### src/rtl/des_pkg.sv
// des_pkg: DES key schedule tables, widths, state encoding and rotate helpers
package des_pkg;
  localparam int KEY_W = 64;
  localparam int CD_W = 28;
  localparam int SUBKEY_W = 48;
  localparam int ROUND_W = 5;
  typedef enum logic {IDLE, RUN} state_t;
  localparam int PC1 [56] = '{
    57, 49, 41, 33, 25, 17, 9, 1, 58, 50, 42, 34, 26, 18,
    10, 2, 59, 51, 43, 35, 27, 19, 11, 3, 60, 52, 44, 36,
    63, 55, 47, 39, 31, 23, 15, 7, 62, 54, 46, 38, 30, 22,
    14, 6, 61, 53, 45, 37, 29, 21, 13, 5, 28, 20, 12, 4};
  localparam int PC2 [48] = '{
    14, 17, 11, 24, 1, 5, 3, 28, 15, 6, 21, 10,
    23, 19, 12, 4, 26, 8, 16, 7, 27, 20, 13, 2,
    41, 52, 31, 37, 47, 55, 30, 40, 51, 45, 33, 48,
    44, 49, 39, 56, 34, 53, 46, 42, 50, 36, 29, 32};
  localparam logic [1:0] ENC_SHIFT [16] = '{
    2'd1, 2'd1, 2'd2, 2'd2, 2'd2, 2'd2, 2'd2, 2'd2,
    2'd1, 2'd2, 2'd2, 2'd2, 2'd2, 2'd2, 2'd2, 2'd1};
  localparam logic [1:0] DEC_SHIFT [16] = '{
    2'd0, 2'd1, 2'd2, 2'd2, 2'd2, 2'd2, 2'd2, 2'd2,
    2'd1, 2'd2, 2'd2, 2'd2, 2'd2, 2'd2, 2'd2, 2'd1};
  function automatic logic [0:CD_W-1] rotl(input logic [0:CD_W-1] x, input logic [1:0] n);
    return n == 2'd2 ? {x[2:CD_W-1], x[0:1]} : n == 2'd1 ? {x[1:CD_W-1], x[0]} : x;
  endfunction
  function automatic logic [0:CD_W-1] rotr(input logic [0:CD_W-1] x, input logic [1:0] n);
    return n == 2'd2 ? {x[CD_W-2:CD_W-1], x[0:CD_W-3]} : n == 2'd1 ? {x[CD_W-1], x[0:CD_W-2]} : x;
  endfunction
endpackage

### src/rtl/des_pc2.sv
// des_pc2: combinational PC-2 selection of a 48-bit subkey from 56-bit C||D
module des_pc2
  import des_pkg::*;
(
  input  logic [0:2*CD_W-1]   cd,
  output logic [0:SUBKEY_W-1] key
);
  for (genvar i = 0; i < SUBKEY_W; i++) begin : g_pc2
    assign key[i] = cd[PC2[i]-1];
  end
endmodule

### src/rtl/des_key_sched.sv
// des_key_sched: iterative DES subkey generator with valid/ready handshake
module des_key_sched
  import des_pkg::*;
(
  input  logic                clk,
  input  logic                rst,
  input  logic                start,
  input  logic [0:KEY_W-1]    key_in,
  input  logic                decrypt,
  input  logic                key_ready,
  output logic [0:SUBKEY_W-1] key,
  output logic [ROUND_W-1:0]  round,
  output logic                key_valid,
  output logic                busy,
  output logic                done
);
  state_t state;
  logic [0:CD_W-1] c, d;
  logic dec;
  logic [0:2*CD_W-1] pc1;
  logic acc;
  for (genvar i = 0; i < 2*CD_W; i++) begin : g_pc1
    assign pc1[i] = key_in[PC1[i]-1];
  end
  assign acc = state == RUN && key_ready;
  assign key_valid = state == RUN;
  assign busy = state == RUN;
  des_pc2 u_pc2 (.cd({c, d}), .key(key));
  // load C/D on start, then step them once per accepted subkey
  always_ff @(posedge clk) begin
    if (rst) begin
      state <= IDLE;
      c <= '0;
      d <= '0;
      dec <= 1'b0;
      round <= '0;
      done <= 1'b0;
    end else begin
      done <= 1'b0;
      if (state == IDLE && start) begin
        c <= decrypt ? pc1[0:CD_W-1] : rotl(pc1[0:CD_W-1], 2'd1);
        d <= decrypt ? pc1[CD_W:2*CD_W-1] : rotl(pc1[CD_W:2*CD_W-1], 2'd1);
        dec <= decrypt;
        round <= 5'd1;
        state <= RUN;
      end else if (acc) begin
        if (round == 5'd16) begin
          state <= IDLE;
          round <= '0;
          done <= 1'b1;
        end else begin
          round <= round + 5'd1;
          c <= dec ? rotr(c, DEC_SHIFT[round[3:0]]) : rotl(c, ENC_SHIFT[round[3:0]]);
          d <= dec ? rotr(d, DEC_SHIFT[round[3:0]]) : rotl(d, ENC_SHIFT[round[3:0]]);
        end
      end
    end
  end
endmodule

### config.mk
export PLATFORM = ihp-sg13g2
export DESIGN_NAME = des_key_sched
export DESIGN_NICKNAME = d
export VERILOG_FILES = /design/src/rtl/des_pkg.sv /design/src/rtl/des_pc2.sv /design/src/rtl/des_key_sched.sv
export SDC_FILE = /design/constraint.sdc
export NUM_CORES = 1
export LEC_CHECK = 0
export BUFFER_PORTS_ARGS = -buffer_cell sg13g2_buf_2
export CELL_PAD_IN_SITES_DETAIL_PLACEMENT = 0
export CELL_PAD_IN_SITES_GLOBAL_PLACEMENT = 1
export CORE_AREA = 22 22 126 232
export DETAILED_ROUTE_END_ITERATION = 10
export DIE_AREA = 0 0 148 254
export PLACE_DENSITY_LB_ADDON = 0.1
export RECOVER_POWER = 100
export SLEW_MARGIN = 20
export SYNTH_ARGS = -nofsm -noshare
export SYNTH_HDL_FRONTEND = slang
export SYNTH_SLANG_ARGS = --single-unit
### constraint.sdc
create_clock -name clk -period 2.6 [get_ports clk]
set_clock_uncertainty 0.1 [all_clocks]
set_input_delay 0.26 -clock clk [delete_from_list [all_inputs] [get_ports clk]]
set_output_delay 0.26 -clock clk [all_outputs]
set_load 0.05 [all_outputs]
==> results of run 1 <==
state kept, by name, summed over array words and instances (netlist names):
name and cells:
c 28, d 28, done 1, round 5
busy 1, dec 1
through the flow:
step | util [%] | area [µm²]
after floorplan | - | 10600
after CTS | 55.0 | 11900
after detailed placement | 51.5 | 11100
final | 54.1 | 11700
after global placement | 51.5 | 11100
after global routing | 54.1 | 11700
layout make-up:
type                    instances  area, µm²  area share [%]
clock buffers                  17        749            6.42
inverters                      52        283            2.43
multi-input cells             482       5430            46.6
flip-flops and latches         64       3140            26.9
tie cells                      64        464            3.98
repair buffers                205       1600            13.7
cell families after synthesis:
group / after synthesis / share of synthesized area [%]
XOR/XNOR: 3 / 0.428
buffers and inverters: 171 / 14.8
other: 1 / 0.0714
multiplexers: 80 / 15.8
AND/OR/NAND/NOR: 99 / 8.48
AO/OA/AOI/OAI: 300 / 29.6
flip-flops: 64 / 30.8
tightest hold or removal path: cells and delay by family:
kind          cells  cell delay, ns
simple gates      2            0.09
buf+inv           1            0.07
layer usage:
metal   up-vias  wire length [µm]  share of wire, %  track usage, %
Metal2     2377             11600                51            20.8
Metal5        -                 0                 0               0
Metal3       84             10500                46            13.2
Metal4        0               602               2.7           0.121
Metal1     2842                 -                 -               -
power by group:
group / switching (mW) / internal, mW
combinational: 0.382 / 0.218
clock: 0.375 / 0.919
sequential: 0.0741 / 1.44
total: 0.830 / 2.58
Yosys cell counts (17+ instances only):
cell type,instances
buf_2,19
mux2_1,72
o21ai_1,95
a21oi_2,17
a22oi_1,20
a21oi_1,139
dfrbpq_1,64
buf_1,82
nand2b_1,38
nand2_1,23
a221oi_1,27
inv_1,52
worst paths after layout:
kind	to	slack, ns	cells past startpoint
worst max-delay path	d[18]	0.63	8
worst min-delay path	busy	0.06	3
worst max register to register	d[18]	0.63	8
worst min register to register	d[25]	0.26	2
==> results.md, run 1 <==
* Sink Count at 64
* Setup_tns at 0 ns
* CP Max Fanout at 8
* Worst-path clk slew at 0.03 ns
* R2R Path Start: round[0]
* Final Max Tran Viols at 0
* Failing checks: max-fanout violations
* Critical path type: reg -> reg
* Via/cell ratio at roughly 6
* Post-cts sizing count at 0
* Largest net degree at the start of global routing at 17
* Mean Syn Cell Area at approximately 14 µm²
* Layout Cells excl Fill at about 900
* Hold buffers post-CTS at 0
* Synth area leader: dfrbpq_1
* Pre-CTS setup slack at roughly 0.7 ns
* Yosys reg bits at 64
* Initial antenna violation count at 0
* Final net count at approximately 960
* # diodes at 0
* Distinct cells, synth at 32
* Synth area leaders: dfrbpq_1 31%, mux2_1 13%, a21oi_1 12%
* Static Leak at around 660 nW
* Tapcell count at 0
* Setup crit start: round[0]
* Setup crit end kind: register
* Worst VDD drop at 0.00477 V
* Synthesis-to-layout area growth at 14.7%
* Crit share post-route at between 70% and 80%
* Worst hold path class: in -> reg
* First-pass GRT wire length at roughly 36 mm
* Num ports at about 130
* Crit path cell chain: buf_1 -> nor4_1 -> a21o_1 -> and2_1 -> buf_1 -> buf_1 -> a21oi_1 -> a221oi_1
* Slew Limit Headroom at slightly above 80%
* CP required at ~2.7 ns
* Share of the synthesized area in the top cell type at 30.8%
* Post-route minimum period at slightly below 2 ns
* Max clock buf depth at 2
* Post-CTS setup buffers at 0
* Worst-margin pin slew at around 0.45 ns
* Final hold viol count at 0
* Cell area after synthesis at 10,200 µm²
* Startpoint types: register
* Wire per inst at around 26 µm
* Pwr Density at 292 nW/µm²
* Initial Utilization at ~47%
* Placed insts at 867
* CP top delay family: buffers and inverters
* Slowest-stage cell, CP: nor4_1
* Overall routed net length at around 23 mm
* Number of global-route vias before repair at about 5,500
* Sequential fraction of the synthesis area at between 30 and 40%
* Total core area at about 22,000 µm²
* CTS buffer count at 17
* Drt pass-1 iters at 4
* MaxCap Viol Count at 0
* Commonest cells after routing, fill and taps aside: 153 x a21oi_1, 143 x buf_1, 95 x o21ai_1, 72 x mux2_1
* Initial DRC Count at 278
* RSZ-0062 raised after global routing: false
* CTS tree: done
* Hold Slack at 0.0593 ns
* Commonest non-fill, non-tap cell in the layout: a21oi_1
* WP data arrival at 2.01 ns
* DIE WIDTH at between 100 and 150 µm
* Number of port buffers at roughly 120
* ANT nets after route at 0
* DRC Markers at 0
* WP buf/inv at 3
* Detailed Place HPWL at about 18 mm
* Cells after synthesis at 718
* Critical hold path startpoint: start
* Fmax at roughly 500 MHz
* Die height at about 250 µm
* H-tree depth at 4
* Yosys warns at 1
* Crit-path most repeated cell: buf_1
* Fraction of layout cells with a size suffix above 1 at about a tenth
* Gr usage total at 8.34%
* Setup-failing EPs final at 0
* Max-fanout violation count at 1
* Fill cells at 1,342
* GRT overflow at 0
* Status: complete, but fails checks
* Final WS setup at 0.634 ns
* Worst-skew pair later-pin latency at just under 0.3 ns
* Placer Congestion at around 0.54
* Vias at 5,303
* Row Count at 55
* Top FF cell, synth: dfrbpq_1
* Crit path largest cell delay at about 0.29 ns
* Tot Pwr at between 3 and 4 mW
* Die Area at about 38,000 µm²
* CTS root buf: buf_8
Power figures use the tool's default switching activity.
==> run 2, diff against run 1 <==
--- a/config.mk
+++ b/config.mk
@@ -5,12 +5,13 @@
 export SDC_FILE = /design/constraint.sdc
 export NUM_CORES = 1
 export LEC_CHECK = 0
+export ABC_AREA = 1
 export BUFFER_PORTS_ARGS = -buffer_cell sg13g2_buf_2
 export CELL_PAD_IN_SITES_DETAIL_PLACEMENT = 0
 export CELL_PAD_IN_SITES_GLOBAL_PLACEMENT = 1
-export CORE_AREA = 22 22 126 232
+export CORE_AREA = 22 22 140 260
 export DETAILED_ROUTE_END_ITERATION = 10
-export DIE_AREA = 0 0 148 254
+export DIE_AREA = 0 0 162 282
 export PLACE_DENSITY_LB_ADDON = 0.1
 export RECOVER_POWER = 100
 export SLEW_MARGIN = 20
==> constraint.sdc (replaced) <==
create_clock -name clk -period 2.1 [get_ports clk]
set_clock_uncertainty 0.1 [all_clocks]
set_input_delay 0.21 -clock clk [delete_from_list [all_inputs] [get_ports clk]]
set_output_delay 0.21 -clock clk [all_outputs]
set_load 0.05 [all_outputs]
==> results.md, run 2 <==
* Fmax at roughly 540 MHz
* Cells after synthesis at 1,062 (+48%)
* Crit path largest cell delay at 0.36 ns (+0.07 ns)
* Pre-CTS setup slack at 0.354 ns (-0.361 ns)
* Hold Slack at 0.0769 ns (+0.0175 ns)
* Cell area after synthesis at 11,700 µm² (+15%)
* Crit-path most repeated cell: buf_1
* Pwr Density at 336 nW/µm² (+15%)
* Largest net degree at the start of global routing at 17 (unchanged)
* CTS buffer count at 17 (unchanged)
* Num ports at 125 (unchanged)
* Setup_tns at 0 ns (unchanged)
* RSZ-0062 raised after global routing: false
* Commonest non-fill, non-tap cell in the layout: nand2_1
* Synthesis-to-layout area growth at 13.3%
* Share of the synthesized area in the top cell type at 26.8% (-4.0 points)
* Count leader, synth: nand2_1
* Status: complete, but fails checks
* Top post-synthesis cells by count: 299 x nand2_1, 119 x nor2_1, 103 x nor2b_1, 70 x buf_1, 64 x dfrbpq_1
* CP Max Fanout at 8 (unchanged)
* ANT nets after route at 0 (unchanged)
* Internal power at 3.28 mW (+27%)
* Worst VDD drop at 0.00763 V (+60%)
* Detailed Place HPWL at 24.0 mm (+32%)
* Worst-path clk slew at 0.03 ns (about the same)
* Final Cell Area at 13,200 µm² (+13%)
* Worst-skew pair later-pin latency at 0.30 ns (about the same)
* Post-cts sizing count at 0 (unchanged)
* Gr usage total at 8.72% (+0.39 points)
* Gate power share at 21.4% (+3.8 points)
* Final WS setup at 0.247 ns (-0.388 ns)
* Worst-margin pin slew at 0.251 ns (-0.198 ns)
* Final Max Tran Viols at 0 (unchanged)
* Yosys reg bits at 64 (unchanged)
* WP data arrival at 1.93 ns (-0.08 ns)
* Setup crit end kind: register
* Slew Limit Headroom at 90.0% (+7.9 points)
* Max clock buf depth at 2 (unchanged)
* Synth area leader: dfrbpq_1
* Via/cell ratio at 5.40 (-10%)
* Post-CTS setup buffers at 0 (unchanged)
* Overall routed net length at 29.0 mm (+28%)
* Hold buffers post-CTS at 2 (+2)
* Top FF cell, synth: dfrbpq_1
* Placer Congestion at 0.543 (+0.63%)
* # diodes at 0 (unchanged)
* Synth area leaders: dfrbpq_1 27%, nand2_1 19%, nor2b_1 8.0%
* Wl on Metal2 at 16.5 mm (+42%)
* Top Metal Used: Metal4
* Drt pass-1 iters at 4 (unchanged)
* Critical path type: in -> reg
* Row Count at 62 (+13%)
* Fin util at 48.0% (-6.1 points)
* Failing checks: max-fanout violations
* Mean Syn Cell Area at 11.0 µm² (-22%)
* Layout Cells excl Fill at 1,245 (+41%)
* Yosys warns at 1 (unchanged)
* Switching pwr at 1.15 mW (+39%)
* First-pass GRT wire length at 44.6 mm (+25%)
* Switch share at 26.0% (+1.6 points)
* Initial antenna violation count at 0 (unchanged)
* Commonest cells after routing, fill and taps aside: 317 x nand2_1, 148 x buf_1, 120 x nor2_1, 103 x nor2b_1, 75 x buf_2
* Static Leak at 916 nW (+39%)
* CP required at 2.18 ns (-0.47 ns)
* CTS tree: done
* Largest regs: c (28), d (28), round (5)
* Startpoint types: input port
* CTS root buf: buf_8
* Clock Power Share at 36.2% (-1.8 points)
* Number of global-route vias before repair at 6,675 (+21%)
* DP Area at 12,600 µm² (+14%)
* DRC Markers at 0 (unchanged)
* H-tree depth at 4 (unchanged)
* Total core area at 27,600 µm² (+28%)
* Seq pwr share at 42.4% (-2.0 points)
* MaxCap Viol Count at 0 (unchanged)
* Placed insts at 1,226 (+41%)
* Crit share post-route at 88.3%
* Fraction of layout cells with a size suffix above 1 at 11.2% (+1.7 points)
* Max-fanout violation count at 1 (unchanged)
* Setup-failing EPs final at 0 (unchanged)
* Sink Count at 64 (unchanged)
* Distinct cells, synth at 22 (-31%)
* Tot Pwr at 4.44 mW (+30%)
* GRT overflow at 0 (unchanged)
* Die Area at 45,700 µm² (+22%)
* DIE WIDTH at 162 µm (+9.5%)
* Worst hold path class: in -> reg
* Initial Utilization at 42.4% (-4.8 points)
* Metal3 wire len at 11.4 mm (+8.4%)
* Crit path cell chain: dlygate4sd3_1 -> buf_1 -> inv_1 -> nor2_2 -> buf_1 -> buf_1 -> nor2b_1 -> buf_1 -> buf_4 -> buf_1 -> nand2_1 -> nand2_1 -> nor2b_1 -> nor2b_1
* Final hold viol count at 0 (unchanged)
* Initial DRC Count at 434 (+56%)
* Number of port buffers at 116 (unchanged)
* Final net count at 1,316 (+38%)
* Tapcell count at 0 (unchanged)
* Slowest-stage cell, CP: dlygate4sd3_1
* Sequential fraction of the synthesis area at 26.8% (-4.0 points)
* Routed length on Metal4 at 1.08 mm (+79%)
* Post-route minimum period at about 1.9 ns
* Die height at 282 µm (+11%)
* Wire per inst at 23.3 µm (-9.4%)
* Vias at 6,723 (+27%)
[run 2: cell count changes in the layout (fill, tap and decap cells not counted), moves of 13 or more]
| cell | delta |
|---|---|
| nand2_2 | +25 |
| a221oi_1 | -27 |
| nor3_1 | +57 |
| o21ai_1 | -38 |
| a21oi_1 | -94 |
| nor2_1 | +107 |
| nand3_1 | +53 |
| a22oi_1 | -20 |
| nor2b_1 | +97 |
| buf_2 | +13 |
| nand2b_1 | -36 |
| mux2_1 | -72 |
| nand2_1 | +294 |
[run 2: critical path, delay by kind of cell]
family / cells / cell delay (ns)
buffers and inverters: 8 / 1.33
and+or+nand+nor: 6 / 0.37
[run 2: cells by family (layout without fill, tap and decap cells)]
group / count (synthesis) / count (layout) / share of synthesized area [%]
and+or+nand+nor: 706 / 706 / 49.5
DFF: 64 / 64 / 26.8
buffers and inverters: 174 / 294 / 14.4
other: 1 / 64 / 0.0622
AOI/OAI and AO/OA: 116 / 116 / 9.01
xor gates and xnor gates: 1 / 1 / 0.124
[run 2: path summary, 6_finish.rpt]
check	start	to	slack [ns]	cells past startpoint
worst max register to register	round[0]	c[26]	0.31	12
worst min register to register	round[1]	round[1]	0.23	2
worst max-delay path	start	d[10]	0.25	14
worst min-delay path	rst	c[15]	0.08	3
[run 2: layer usage]
metal	vias to the layer above	track usage [%]
Metal1	3645	-
Metal5	-	0
Metal2	2929	24.0
Metal3	149	12.1
Metal4	0	0.0880
[run 2: layout make-up]
| type | instances | area (µm²) |
|---|---|---|
| Fill cell | 1901 | 14300 |
| Multi-Input combinational cell | 823 | 6780 |
| Sequential cell | 64 | 3140 |
| Timing Repair Buffer | 227 | 1820 |
| Clock buffer | 17 | 749 |
| Tie cell | 64 | 464 |
| Inverter | 50 | 279 |
[run 2: power by group through the flow]
stage	Combinational [mW]	Clock, mW	Sequential [mW]
CTS	0.988	1.63	1.89
detailed placement	0.982	0	1.90
global placement	0.977	0	1.90
floorplan	0.782	0	1.87
finish	0.951	1.61	1.88
global route	1.07	1.68	1.90
==> run 3, diff against run 2 <==
--- a/config.mk
+++ b/config.mk
@@ -5,13 +5,12 @@
 export SDC_FILE = /design/constraint.sdc
 export NUM_CORES = 1
 export LEC_CHECK = 0
-export ABC_AREA = 1
 export BUFFER_PORTS_ARGS = -buffer_cell sg13g2_buf_2
 export CELL_PAD_IN_SITES_DETAIL_PLACEMENT = 0
 export CELL_PAD_IN_SITES_GLOBAL_PLACEMENT = 1
-export CORE_AREA = 22 22 140 260
+export CORE_AREA = 22 22 131 241
 export DETAILED_ROUTE_END_ITERATION = 10
-export DIE_AREA = 0 0 162 282
+export DIE_AREA = 0 0 153 263
 export PLACE_DENSITY_LB_ADDON = 0.1
 export RECOVER_POWER = 100
 export SLEW_MARGIN = 20
==> results.md, run 3 (synthesis gave the netlist of run 1 again) <==
* Wire per inst at 28.1 µm (+21%)
* # diodes at 0 (unchanged)
* Largest regs: c (28), d (28), round (5)
* Crit path largest cell delay at 0.23 ns (-0.13 ns)
* Pwr Density at 360 nW/µm² (+7.2%)
* Static Leak at 774 nW (-16%)
* Post-route minimum period at 1.85 ns (-0.00105 ns)
* Crit path cell chain: buf_1 -> and4_1 -> a21o_1 -> buf_1 -> buf_1 -> mux2_1 -> a22oi_1 -> a221oi_1
* Vias at 5,627 (-16%)
* Detailed Place HPWL at 20.3 mm (-15%)
* Final Cell Area at 11,800 µm² (-11%)
* Setup_tns at 0 ns (unchanged)
* CP top delay family: buffers and inverters
* DP Area at 11,200 µm² (-11%)
* Sink Count at 64 (unchanged)
* ANT nets after route at 0 (unchanged)
* DIE WIDTH at 153 µm (-5.6%)
* Worst VDD drop at 0.00343 V (-55%)
* Commonest cells after routing, fill and taps aside: 150 x buf_1, 145 x a21oi_1, 95 x o21ai_1, 72 x mux2_1
* CP required at 2.16 ns (-0.02 ns)
* Critical hold path startpoint: key_ready
* Tapcell count at 0 (unchanged)
* R2R Path Start: round[0]
* Worst-skew pair later-pin latency at 0.29 ns (about the same)
* Initial Utilization at 43.5% (+1.1 points)
* Number of global-route vias before repair at 5,649 (-15%)
* Final net count at 966 (-27%)
* Status: complete, but fails checks
* CTS tree: done
* R2r endpoint: d[12]
* Worst-margin pin slew at 0.392 ns (+0.141 ns)
* Overall routed net length at 25.2 mm (-13%)
* RSZ-0062 raised after global routing: false
* Tot Pwr at 4.25 mW (-4.2%)
* Crit share post-route at 88.2% (about the same)
* Max-fanout violation count at 1 (unchanged)
* Total core area at 23,400 µm² (-15%)
* Number of port buffers at 116 (unchanged)
* Die height at 263 µm (-6.7%)
* Worst Hold Endpoint: done
* Post-CTS setup buffers at 0 (unchanged)
* Placer Congestion at 0.557 (+2.5%)
* Via/cell ratio at 6.29 (+16%)
* Synthesis-to-layout area growth at 16.3%
* MaxCap Viol Count at 0 (unchanged)
* H-tree depth at 4 (unchanged)
* Crit-path most repeated cell: buf_1
* CP Max Fanout at 8 (unchanged)
* Worst hold path cell count at 3 (unchanged)
* Fmax at 540 MHz (about the same)
* First-pass GRT wire length at 39.0 mm (-13%)
* Cells on worst reg2reg path at 8 (-4)
* Setup-failing EPs final at 0 (unchanged)
* Slew Limit Headroom at 84.4% (-5.6 points)
* Fraction of layout cells with a size suffix above 1 at 10.5% (-0.74 points)
* Final Max Tran Viols at 0 (unchanged)
* Worst-path clk slew at 0.03 ns (about the same)
* Die Area at 40,200 µm² (-12%)
* Drt pass-1 iters at 4 (unchanged)
* Max clock buf depth at 2 (unchanged)
* Commonest non-fill, non-tap cell in the layout: buf_1
* GRT overflow at 0 (unchanged)
* Gr usage total at 8.62% (-0.10 points)
* Failing checks: max-fanout violations
* Post-cts sizing count at 0 (unchanged)
* Slowest-stage cell, CP: dfrbpq_1
* WP data arrival at 1.91 ns (-0.02 ns)
* Startpoint types: register
* CTS buffer count at 17 (unchanged)
* Row Count at 57 (-8.1%)
* R2r setup slk at 0.25 ns (-0.06 ns)
* CTS root buf: buf_8
* Num ports at 125 (unchanged)
* Hold buffers post-CTS at 2 (unchanged)
* Fill cells at 1,455 (-23%)
* DRC Markers at 0 (unchanged)
* Final hold viol count at 0 (unchanged)
* Setup crit end kind: register
* Initial antenna violation count at 0 (unchanged)
* Worst hold path class: in -> reg
* Largest net degree at the start of global routing at 17 (unchanged)
* WP buf/inv at 3 (-5)
* Initial DRC Count at 421 (-3.0%)
* Critical path type: reg -> reg
run 3: cell type report:
| class | instances | area, µm² | area share (%) |
|---|---|---|---|
| Inverter | 52 | 283 | 2.39 |
| Sequential cell | 64 | 3140 | 26.5 |
| Timing Repair Buffer | 216 | 1710 | 14.4 |
| Clock buffer | 17 | 749 | 6.34 |
| Multi-Input combinational cell | 482 | 5480 | 46.4 |
| Tie cell | 64 | 464 | 3.93 |
run 3: worst max-delay path by stage:
stage                   from     to  cells past startpoint
CTS                 round[0]  d[12]                      8
detailed placement  round[0]  d[12]                      8
floorplan           round[3]  d[10]                      9
global route        round[0]  d[10]                      8
finish              round[0]  d[12]                      8
global placement    round[0]  d[11]                      8
run 3: where the power goes:
group	internal [mW]	switching (mW)
Combinational	0.277	0.491
Sequential	1.78	0.0995
Clock	1.14	0.465
run 3: tightest hold or removal path, delay by kind of cell:
kind | cells | cell delay [ns]
buffers and inverters | 1 | 0.07
and+or+nand+nor | 2 | 0.17
run 3: metrics by stage:
step                utilization [%]  hold WS, ns  setup WS [ns]  instances
floorplan                         -        0.210          0.637        781
global placement               47.9        0.238          0.354        876
detailed placement             47.9        0.245          0.314        876
CTS                            51.2       0.0338          0.309        895
global route                   50.6       0.0935          0.102        895
finish                         50.6       0.0965          0.248        895
run 3: metal layers:
layer	wire length (µm)	share of wire [%]	track usage [%]
Metal5	38	0.15	0
Metal4	838	3.3	0.0229
Metal3	10600	42	12.6
Metal2	13700	54	23.2
